===== src/rtl/ppc_types.sv =====
// rtl/ppc_types.sv - shared add/sub decode and reservation-station operand types
package ppc_types;

   localparam int RS_TAG_WIDTH = 5;

   typedef logic [RS_TAG_WIDTH-1:0] rs_tag_t;

   typedef struct packed {
      logic is_sub;
      logic add_CA;
      logic set_CA;
      logic set_OV;
      logic set_CR0;
   } add_sub_decode_t;

   typedef struct packed {
      logic        valid;
      rs_tag_t     tag;
      logic [31:0] value;
   } rs_operand_t;

   typedef struct packed {
      logic    valid;
      rs_tag_t tag;
      logic    value;
   } rs_carry_t;

   // A pending operand whose producer tag is on the bus becomes valid with the bus value.
   function automatic rs_operand_t snoop_operand(rs_operand_t op, logic cdb_valid,
                                                 rs_tag_t cdb_tag, logic [31:0] cdb_value);
      rs_operand_t res;
      res = op;
      if (!op.valid && cdb_valid && op.tag == cdb_tag) begin
         res.valid = 1'b1;
         res.value = cdb_value;
      end
      return res;
   endfunction

   function automatic rs_carry_t snoop_carry(rs_carry_t op, logic cdb_valid,
                                             rs_tag_t cdb_tag, logic cdb_ca);
      rs_carry_t res;
      res = op;
      if (!op.valid && cdb_valid && op.tag == cdb_tag) begin
         res.valid = 1'b1;
         res.value = cdb_ca;
      end
      return res;
   endfunction

endpackage


===== src/rtl/rs_priority_select.sv =====
// rtl/rs_priority_select.sv - lowest-index one-hot grant and index from a request vector
module rs_priority_select #(
   parameter int N = 4,
   localparam int W = (N > 1) ? $clog2(N) : 1
) (
   input  logic [N-1:0] req,
   output logic [N-1:0] grant,
   output logic [W-1:0] idx,
   output logic         any
);

   always_comb begin
      grant = '0;
      idx   = '0;
      for (int i = N - 1; i >= 0; i--) begin
         if (req[i]) begin
            grant    = '0;
            grant[i] = 1'b1;
            idx      = W'(i);
         end
      end
   end

   assign any = |req;

endmodule


===== src/rtl/add_sub_rs.sv =====
// rtl/add_sub_rs.sv - add/sub reservation station with CDB wakeup and in-order-by-index issue
module add_sub_rs
   import ppc_types::*;
#(
   parameter int RS_DEPTH    = 4,
   parameter int RS_ID_WIDTH = 5,
   parameter int RS_ID_BASE  = 0
) (
   input  logic                   clk,
   input  logic                   rst,
   input  logic                   flush,
   input  logic                   dispatch_valid,
   output logic                   dispatch_ready,
   input  logic [31:0]            dispatch_op1,
   input  logic [31:0]            dispatch_op2,
   input  logic                   dispatch_op1_valid,
   input  logic                   dispatch_op2_valid,
   input  logic [RS_ID_WIDTH-1:0] dispatch_op1_tag,
   input  logic [RS_ID_WIDTH-1:0] dispatch_op2_tag,
   input  logic                   dispatch_carry,
   input  logic                   dispatch_carry_valid,
   input  logic [RS_ID_WIDTH-1:0] dispatch_carry_tag,
   input  add_sub_decode_t        dispatch_control,
   input  logic [4:0]             dispatch_result_reg_addr,
   input  logic                   cdb_valid,
   input  logic [RS_ID_WIDTH-1:0] cdb_rs_id,
   input  logic [31:0]            cdb_result,
   input  logic                   cdb_ca,
   output logic                   issue_valid,
   input  logic                   issue_ready,
   output logic [RS_ID_WIDTH-1:0] issue_rs_id,
   output logic [4:0]             issue_result_reg_addr,
   output logic [31:0]            issue_op1,
   output logic [31:0]            issue_op2,
   output logic                   issue_carry,
   output add_sub_decode_t        issue_control
);

   localparam int IDX_W = (RS_DEPTH > 1) ? $clog2(RS_DEPTH) : 1;

   logic [RS_DEPTH-1:0] busy;
   add_sub_decode_t     ctrl_q [RS_DEPTH];
   logic [4:0]          addr_q [RS_DEPTH];
   rs_operand_t         op1_q  [RS_DEPTH];
   rs_operand_t         op2_q  [RS_DEPTH];
   rs_carry_t           ca_q   [RS_DEPTH];

   logic [RS_DEPTH-1:0] ready_vec;
   logic [RS_DEPTH-1:0] free_grant;
   logic [RS_DEPTH-1:0] ready_grant;
   logic [RS_DEPTH-1:0] busy_nxt;
   logic [IDX_W-1:0]    free_idx;
   logic [IDX_W-1:0]    ready_idx;
   logic                free_any;
   logic                ready_any;
   logic                dispatch_fire;
   logic                issue_load;
   rs_tag_t             cdb_tag;

   assign cdb_tag = rs_tag_t'(cdb_rs_id);

   always_comb begin
      ready_vec = '0;
      for (int i = 0; i < RS_DEPTH; i++) begin
         ready_vec[i] = busy[i] & op1_q[i].valid & op2_q[i].valid & ca_q[i].valid;
      end
   end

   rs_priority_select #(.N(RS_DEPTH)) u_free_sel (
      .req   (~busy),
      .grant (free_grant),
      .idx   (free_idx),
      .any   (free_any)
   );

   rs_priority_select #(.N(RS_DEPTH)) u_ready_sel (
      .req   (ready_vec),
      .grant (ready_grant),
      .idx   (ready_idx),
      .any   (ready_any)
   );

   assign dispatch_ready = free_any;
   assign dispatch_fire  = dispatch_valid & free_any;
   assign issue_load     = (~issue_valid | issue_ready) & ready_any;

   // An entry leaving for the issue register is never the one being written by dispatch.
   assign busy_nxt = (busy & ~(issue_load ? ready_grant : '0))
                   | (dispatch_fire ? free_grant : '0);

   always_ff @(posedge clk) begin
      if (!rst || flush) begin
         busy                  <= '0;
         issue_valid           <= 1'b0;
         issue_rs_id           <= '0;
         issue_result_reg_addr <= '0;
         issue_op1             <= '0;
         issue_op2             <= '0;
         issue_carry           <= 1'b0;
         issue_control         <= '0;
      end else begin
         busy <= busy_nxt;
         for (int i = 0; i < RS_DEPTH; i++) begin
            if (busy[i]) begin
               op1_q[i] <= snoop_operand(op1_q[i], cdb_valid, cdb_tag, cdb_result);
               op2_q[i] <= snoop_operand(op2_q[i], cdb_valid, cdb_tag, cdb_result);
               ca_q[i]  <= snoop_carry(ca_q[i], cdb_valid, cdb_tag, cdb_ca);
            end
         end
         if (dispatch_fire) begin
            ctrl_q[free_idx] <= dispatch_control;
            addr_q[free_idx] <= dispatch_result_reg_addr;
            op1_q[free_idx]  <= snoop_operand(rs_operand_t'{dispatch_op1_valid,
                                   rs_tag_t'(dispatch_op1_tag), dispatch_op1},
                                   cdb_valid, cdb_tag, cdb_result);
            op2_q[free_idx]  <= snoop_operand(rs_operand_t'{dispatch_op2_valid,
                                   rs_tag_t'(dispatch_op2_tag), dispatch_op2},
                                   cdb_valid, cdb_tag, cdb_result);
            ca_q[free_idx]   <= snoop_carry(rs_carry_t'{dispatch_carry_valid,
                                   rs_tag_t'(dispatch_carry_tag), dispatch_carry},
                                   cdb_valid, cdb_tag, cdb_ca);
         end
         if (issue_load) begin
            issue_valid           <= 1'b1;
            issue_rs_id           <= RS_ID_WIDTH'(RS_ID_BASE + int'(ready_idx));
            issue_result_reg_addr <= addr_q[ready_idx];
            issue_op1             <= op1_q[ready_idx].value;
            issue_op2             <= op2_q[ready_idx].value;
            issue_carry           <= ca_q[ready_idx].value;
            issue_control         <= ctrl_q[ready_idx];
         end else if (issue_ready) begin
            issue_valid <= 1'b0;
         end
      end
   end

endmodule


===== config.mk =====
export PLATFORM = ihp-sg13g2
export DESIGN_NAME = add_sub_rs
export DESIGN_NICKNAME = d
export VERILOG_FILES = /design/src/rtl/ppc_types.sv /design/src/rtl/rs_priority_select.sv /design/src/rtl/add_sub_rs.sv
export SDC_FILE = /design/constraint.sdc
export NUM_CORES = 1
export LEC_CHECK = 0
export BUFFER_PORTS_ARGS = -buffer_cell sg13g2_buf_2
export CAP_MARGIN = 20
export CORE_MARGIN = 35
export CORE_UTILIZATION = 65
export CTS_CLUSTER_SIZE = 8
export DETAILED_ROUTE_END_ITERATION = 10
export PLACE_DENSITY = 0.88
export SLEW_MARGIN = 20
export SYNTH_ARGS = -nofsm -noshare
export SYNTH_HDL_FRONTEND = slang
export SYNTH_SLANG_ARGS = --single-unit

===== constraint.sdc =====
create_clock -name clk -period 2.2 [get_ports clk]
set_input_delay 0.44 -clock clk [delete_from_list [all_inputs] [get_ports clk]]
set_output_delay 0.44 -clock clk [all_outputs]
set_load 0.02 [all_outputs]

### After elaboration in Yosys (flattened, before gate mapping)

Memory sizes are Yosys's and may differ from the RTL's. A register that Yosys moved wholly into a read port is not among the register bits.
Cells that the tools add are included.

| cells by class | value |
|---|---|
| eq/ne operators | 15 |
| muxes and demuxes | 125 |
| bitwise gates (word level) | 20 |
| reductions and logical operators | 50 |

Operators with widths:

| cell | number |
|---|---|
| two-way mux 32 bit | 30 |
| two-way mux 1 bit | 77 |
| equality test 5 bit | 15 |
| two-way mux 4 bit | 10 |
| logical AND 1 bit | 30 |
| logical NOT 1 bit | 16 |
| two-way mux 2 bit | 8 |
| AND 1 bit | 14 |
| inverter 4 bit | 2 |
| OR reduction 4 bit | 2 |
| AND 4 bit | 1 |
| OR 4 bit | 1 |
| nonzero test 2 bit | 1 |
| logical OR 1 bit | 1 |
| inverter 1 bit | 1 |
| OR 1 bit | 1 |

| word-level totals | value |
|---|---|
| register bits after elaboration | 7 |
| bits in writable memories | 372 |
| input port bits | 137 |
| output and inout bits | 82 |
| logic and storage cells | 218 |
| memories | 5 |

Memories:

| memory | words | width | rd ports | clocked after memory_dff | write ports | RTL line | source |
|---|---|---|---|---|---|---|---|
| op1_q | 4 | 38 | 5 | 1 | 5 | add_sub_rs.sv:44 | `rs_operand_t op1_q [RS_DEPTH];` |
| op2_q | 4 | 38 | 5 | 1 | 5 | add_sub_rs.sv:45 | `rs_operand_t op2_q [RS_DEPTH];` |
| ca_q | 4 | 7 | 5 | 1 | 5 | add_sub_rs.sv:46 | `rs_carry_t ca_q [RS_DEPTH];` |
| addr_q | 4 | 5 | 1 | 1 | 1 | add_sub_rs.sv:43 | `logic [4:0] addr_q [RS_DEPTH];` |
| ctrl_q | 4 | 5 | 1 | 1 | 1 | add_sub_rs.sv:42 | `add_sub_decode_t ctrl_q [RS_DEPTH];` |

### Depth between registers and ports, before layout

Gate-level depths: netlist of run 1.
An unclocked memory read counts as a cell.

| depth | value |
|---|---|
| depth after elaboration | 12 |
| depth in mapped cells | 10 |
| depth with buffers taken out | 5 |

### By module

From an unflattened synthesis of run 1, not the netlist that was laid out.

| unflattened totals | value |
|---|---|
| cells, all modules | 2097 |
| area, all modules | 42039.6 µm² |

By module, submodules not included:

| module | times used | cells an instance | area an instance (µm²) | sequential area each (µm²) |
|---|---|---|---|---|
| add_sub_rs | 1 | 2073 | 41832.8 | 22240.9 |
| rs_priority_select | 2 | 12 | 103.4 | 0.0 |

### Worst setup path after synthesis of run 1

Ideal clock, no wire load.

| timing | value |
|---|---|
| kind | input to register |
| from | input dispatch_valid |
| to | memory op1_q[3][10] (netlist name) |
| setup time | 0.137 ns |
| data arrival time | 1.363 ns |
| data required time | 2.063 ns |
| setup slack | 0.700 ns |
| stages | 9 |
| buffers on the path | 4 |
| cells stage by stage | buf_8 -> nand4_1 -> buf_4 -> a21o_1 -> nor4_2 -> mux2_1 -> buf_8 -> buf_16 -> a221oi_1 |

RTL lines:

| item | RTL line | source |
|---|---|---|
| from (decl) | add_sub_rs.sv:12 | `input logic dispatch_valid,` |
| to (decl) | add_sub_rs.sv:44 |  |

==> flow_metrics.tcl, run 1 <==
set metrics [dict create \
    whs_ps 255 \
    io_pins 219 \
    die_y_um 331 \
    whs_path_depth 2 \
    reg2reg_depth 8 \
    drtPass1Iterations 5 \
    synthTopCellsByCount "dfrbpq_1 (454), a21oi_1 (291), nor2_1 (288)" \
    p_comb_share_pct 6.6 \
    intPower_uw 17600 \
    cts_buffers 74 \
    insertion_delay_ps 410 \
    drc 0 \
    portBuffers 215 \
    via_per_inst 6.78 \
    path_max_fanout 8 \
    place_hpwl_um 90400 \
    grt_pass1_wl_um 171000 \
    outcome "finished, violations left" \
    gp_congestion 0.546 \
    setup_violations 0 \
    syn_avg_cell_area_um2 17.5 \
    clock-sinks 454 \
    power_density_nw_per_um2 407 \
    wl_metal4_um 13000 \
    drive_gt1_share_pct 11.3 \
    fp.dieArea_um2 109000 \
    drt-initial-drc-count 2158 \
    p_seq_share_pct 56.3 \
    fmax_ghz 0.499 \
    nFillCells 2592 \
    wl_per_cell_um 34.2 \
    timing.final.crit_share_pct 91.1 \
    rsz0062_at_grt "false" \
    antenna_found_initial 0 \
    cp-end-kind "flip-flop" \
    crit_required_ps 2460 \
    clkTransAtPathRegs_ps 30 \
    ctsHtreeMaxLevel 4 \
    finalHoldViolations 0 \
    net-switching-power_uw 3820 \
    reg2reg_slack_ps 200 \
    ys_ff_latch 454 \
    nets 3541 \
    arrival_ps 2260 \
    grt_max_degree 17 \
    ys_seq_area_share_pct 50.3 \
    drt-total-wl_um 116000 \
    failed_checks "max-fanout violations" \
    finalSetupTns_ps 0 \
    n_antenna_cell 0 \
    slew_violations 0 \
    cts_setup_buffers 0 \
    first_global_vias 22200 \
    startpoint_type "flip-flop" \
    coreArea_um2 67000 \
    synth_top_cell_area_share_pct 50.3 \
    synth_area_um2 44200 \
    yosysMostFrequentCell "dfrbpq_1" \
    synthCells 2531 \
    regToRegStartpoint "busy[1]" \
    cts_tree "built" \
    ys.flop_type "dfrbpq_1" \
    rows 68 \
    initial_utilization_pct 66.0 \
    critical_path_class "reg2reg" \
    r2r-end "op2_q[3][7]" \
    power_frac_clock_pct 37.1 \
    clock_skew_ps 6.19 \
    layout_min_cycle_time_ps 2000 \
    max_slew_margin_pct 75.5 \
    syn_to_final_growth_pct 19.3 \
    hp-class "in2reg" \
    drv_fanout 1 \
    ctsLongestPathBuffers 3 \
    p_leak_uw 1.28 \
    grt.total_usage_pct 13.5 \
    tightest_slew_ps 614 \
    holdPathEnd "ctrl_q[3][3]" \
    hp-start "dispatch_control[3]" \
    cts_resized 0 \
    synthDistinctLibCells 36 \
    synth_largest_area_cell "dfrbpq_1" \
    yosys-top-cells-area "dfrbpq_1 (50%), a221oi_1 (7.5%), a21oi_1 (6.0%)" \
    die_x_um 331 \
    p_sw_share_pct 17.8 \
    cap_violations 0 \
    hold_buffers 0 \
    grt_overflow 0 \
    vias 23100 \
    drtAntennaViolNets 0 \
    routedLengthmetal2_um 54600 \
    root_buffer "buf_8" \
    ir_drop_v 0.0178 \
    ys_warn_count 1 \
    tap_cells 0 \
    wl_metal3_um 48700 \
]
## how the worst max path moves through the flow
stage,startpoint,end
2_1_floorplan,dispatch_valid,op1_q[3][10]
3_3_place_gp,rst,op2_q[2][21]
3_5_place_dp,cdb_rs_id[4],op2_q[2][17]
4_1_cts,op2_q[1][37],issue_op1[16]
5_1_grt,busy[1],ctrl_q[3][1]
6_report,busy[1],op2_q[3][7]
## sequential cells by signal, indices dropped and copies added, names as in the netlist, 5 cells and up
signal and flops:
ctrl_q 20, issue_op1 32, issue_result_reg_addr 5, op2_q 152, issue_control 5, issue_op2 32
op1_q 152, addr_q 20, ca_q 28
## through the flow
stage | util, % | std cells | setup slack (ps) | power [uW] | area [um2]
3_3_place_gp | 73.3 | 3328 | 82.4 | 13400 | 49100
5_1_grt | 78.7 | 3410 | 110 | 21900 | 52800
6_report | 78.7 | 3410 | 195 | 21500 | 52800
3_5_place_dp | 73.3 | 3328 | 55.1 | 13500 | 49100
2_1_floorplan | - | 2986 | 700 | 13000 | 47500
4_1_cts | 78.7 | 3410 | 293 | 21400 | 52800
## layout make-up
cell class	count	area [um2]	share of cell area, %
multi-input cells	1600	17200	32.6
inverters	202	1100	2.08
repair buffers	615	5260	9.97
flip-flops and latches	454	22200	42.2
clock buffers	81	3650	6.92
tie cells	457	3320	6.29
clock inverters	1	7.26	0.0138
## cells in the final DEF (no fill, tap or decap), types with 21 or more instances in the layout
master / count
dfrbpq_1: 454
a21o_1: 78
a22oi_1: 38
nand2_1: 72
nor3_1: 73
a21oi_1: 291
xnor2_1: 41
buf_2: 272
a221oi_1: 227
and2_1: 71
buf_16: 80
buf_1: 319
nor4_1: 85
nand3_1: 71
inv_1: 202
xor2_1: 31
nand2b_1: 21
mux2_1: 109
nor2_1: 288
o21ai_1: 45
tiehi: 454
## cells by family (layout without fill, tap and decap cells)
kind of cell | Yosys count | after routing | share of synthesized area, %
compound gates | 680 | 680 | 17.5
flops | 454 | 454 | 50.3
buf+inv | 475 | 899 | 10.8
simple gates | 739 | 739 | 14.5
mux | 109 | 109 | 4.47
xor+xnor | 72 | 72 | 2.36
other cells | 2 | 457 | 0.0328
## power groups by stage
stage | clock (uW) | sequential (uW) | combinational (uW)
2_1_floorplan | 0 | 12000 | 930
3_3_place_gp | 0 | 12100 | 1270
3_5_place_dp | 0 | 12100 | 1350
4_1_cts | 7910 | 12100 | 1380
5_1_grt | 8200 | 12100 | 1560
6_report | 7950 | 12100 | 1430
## worst max-delay path: stages, from the launching register on
cell and delay [ps]:
dfrbpq_1 190, buf_1 160, nand4_1 260, nor3_1 490, o21ai_1 200, buf_2 190
buf_1 170, nor2_1 110, a221oi_1 80
## routing by layer
| metal | vias to the layer above | GRT usage [%] | part of all wire, % |
|---|---|---|---|
| Metal1 | 10600 | - | - |
| Metal2 | 10700 | 33.4 | 47 |
| Metal3 | 1756 | 20.4 | 42 |
| Metal4 | 25 | 1.81 | 11 |
| Metal5 | - | 0 | 0.19 |
(Power assumes the default switching activity.)
==> run 2: changes to the inputs <==
--- a/config.mk
+++ b/config.mk
@@ -7,11 +7,13 @@
 export LEC_CHECK = 0
 export BUFFER_PORTS_ARGS = -buffer_cell sg13g2_buf_2
 export CAP_MARGIN = 20
+export CELL_PAD_IN_SITES_DETAIL_PLACEMENT = 1
+export CELL_PAD_IN_SITES_GLOBAL_PLACEMENT = 2
 export CORE_MARGIN = 35
-export CORE_UTILIZATION = 65
+export CORE_UTILIZATION = 44
 export CTS_CLUSTER_SIZE = 8
 export DETAILED_ROUTE_END_ITERATION = 10
-export PLACE_DENSITY = 0.88
+export PLACE_DENSITY = 0.86
 export SLEW_MARGIN = 20
 export SYNTH_ARGS = -nofsm -noshare
 export SYNTH_HDL_FRONTEND = slang
==> flow_metrics.tcl, run 2 (same netlist as run 1, synthesis figures left out) <==
set metrics [dict create \
    portBuffers 215 \
    p_seq_share_pct 56.2 \
    fmax_ghz 0.501 \
    cp-end-kind "flip-flop" \
    intPower_uw 17700 \
    p_sw_share_pct 17.7 \
    die_x_um 387 \
    antenna_found_initial 1 \
    grt_overflow 0 \
    ctsHtreeMaxLevel 4 \
    clock_skew_ps 7.96 \
    io_pins 219 \
    grt_max_degree 17 \
    fp.dieArea_um2 150000 \
    vias 21700 \
    finalHoldViolations 0 \
    drtPass1Iterations 5 \
    gp_congestion 0.515 \
    failed_checks "max-fanout violations" \
    wl_metal3_um 54900 \
    wl_per_cell_um 36.7 \
    drive_gt1_share_pct 12.1 \
    via_per_inst 6.35 \
    tap_cells 0 \
    place_hpwl_um 101000 \
    ctsLongestPathBuffers 3 \
    crit_required_ps 2410 \
    syn_to_final_growth_pct 19.9 \
    regToRegStartpoint "op2_q[1][37]" \
    crit_start "op2_q[1][37]" \
    drc 0 \
    cts_buffers 74 \
    rows 83 \
    root_buffer "buf_16" \
    drv_fanout 1 \
    drt-initial-drc-count 1471 \
    slew_violations 0 \
    power_density_nw_per_um2 405 \
    hp-class "reg2reg" \
    nFillCells 6659 \
    timing.final.crit_share_pct 90.8 \
    power_frac_clock_pct 37.2 \
    nets 3549 \
    path_max_fanout 8 \
    drtAntennaViolNets 0 \
    arrival_ps 2210 \
    fin_ws_ps 203 \
    critical_path_class "reg2reg" \
    setup_violations 0 \
    rsz0062_at_grt "false" \
    insertion_delay_ps 330 \
    coreArea_um2 99400 \
    hp-start "op1_q[1][17]" \
    cts_tree "built" \
    finalSetupTns_ps 0 \
    hold_buffers 0 \
    place_ws_ps 51.5 \
    grt_pass1_wl_um 184000 \
    p_leak_uw 2.87 \
    net-switching-power_uw 3820 \
    routedLengthmetal2_um 65500 \
    cap_violations 0 \
    max_slew_margin_pct 73.8 \
    tightest_slew_ps 658 \
    layout_min_cycle_time_ps 2000 \
    p_comb_share_pct 6.6 \
    first_global_vias 22800 \
    die_y_um 387 \
    largestRegisters "op1_q: 152 flops, op2_q: 152 flops" \
    ir_drop_v 0.00850 \
    place_area_um2 49300 \
    clock-sinks 454 \
    wl_metal4_um 5080 \
    final_cell_mix "dfrbpq_1 (454), tiehi (454), buf_1 (298)" \
    outcome "finished, violations left" \
    initial_utilization_pct 44.5 \
    final_area_um2 53000 \
    clkTransAtPathRegs_ps 30 \
    startpoint_type "flip-flop" \
    drt-total-wl_um 126000 \
    grt.total_usage_pct 10.8 \
]
## run 2: power groups by stage
stage	clock (uW)	combinational, uW	sequential (uW)
after floorplan	0	930	12000
after global placement	0	1310	12100
after detailed placement	0	1380	12200
after CTS	8040	1390	12100
after global routing	8340	1580	12100
final	7990	1420	12100
## run 2: final cells by class
type                            count  area (um2)  share of cell area [%]
Sequential cell                   454       22200                    41.9
Multi-Input combinational cell   1600       17200                    32.4
Timing Repair Buffer              623        5520                    10.4
Clock buffer                       81        3670                    6.93
Tie cell                          457        3320                    6.25
Inverter                          202        1100                    2.07
Clock inverter                      1        7.26                  0.0137
Antenna cell                        1        5.44                  0.0103
## run 2: critical path, stage by stage, from the launching register on
cell and delay [ps]:
dfrbpq_1 250, nand4_1 410, nand3_1 180, buf_2 220, buf_2 190, buf_1 220
a21oi_1 120, nor4_1 180, a21o_1 120
## run 2: through the flow
| step | total power, uW | hold slack (ps) | util, % | std cells |
|---|---|---|---|---|
| finish | 21500 | 287 | 53.4 | 3419 |
| global route | 22100 | 266 | 53.4 | 3419 |
| CTS | 21500 | 261 | 53.3 | 3416 |
| detailed placement | 13600 | 275 | 49.6 | 3334 |
| global placement | 13500 | 273 | 49.6 | 3334 |
| floorplan | 13000 | 261 | - | 2986 |
## run 2: worst paths after layout
kind	endpoint	slack, ps	depth (start not counted)
max reg2reg	issue_op2[21]	200	8
max	issue_op2[21]	200	8
min reg2reg	op1_q[1][17]	290	2
min	op1_q[1][17]	290	2
## run 2: metal layers
layer,global-route usage (%),part of all wire (%),vias to the layer above
Metal5,0,0.034,-
Metal4,0.400,4.0,4
Metal3,17.0,44,677
Metal2,26.6,52,10400
Metal1,-,-,10700
## run 2: timing repair
item	CTS	global route
gates resized for setup	0	0
setup buffers	0	2
setup endpoints to repair	0	2
endpoints found under the hold margin	0	0
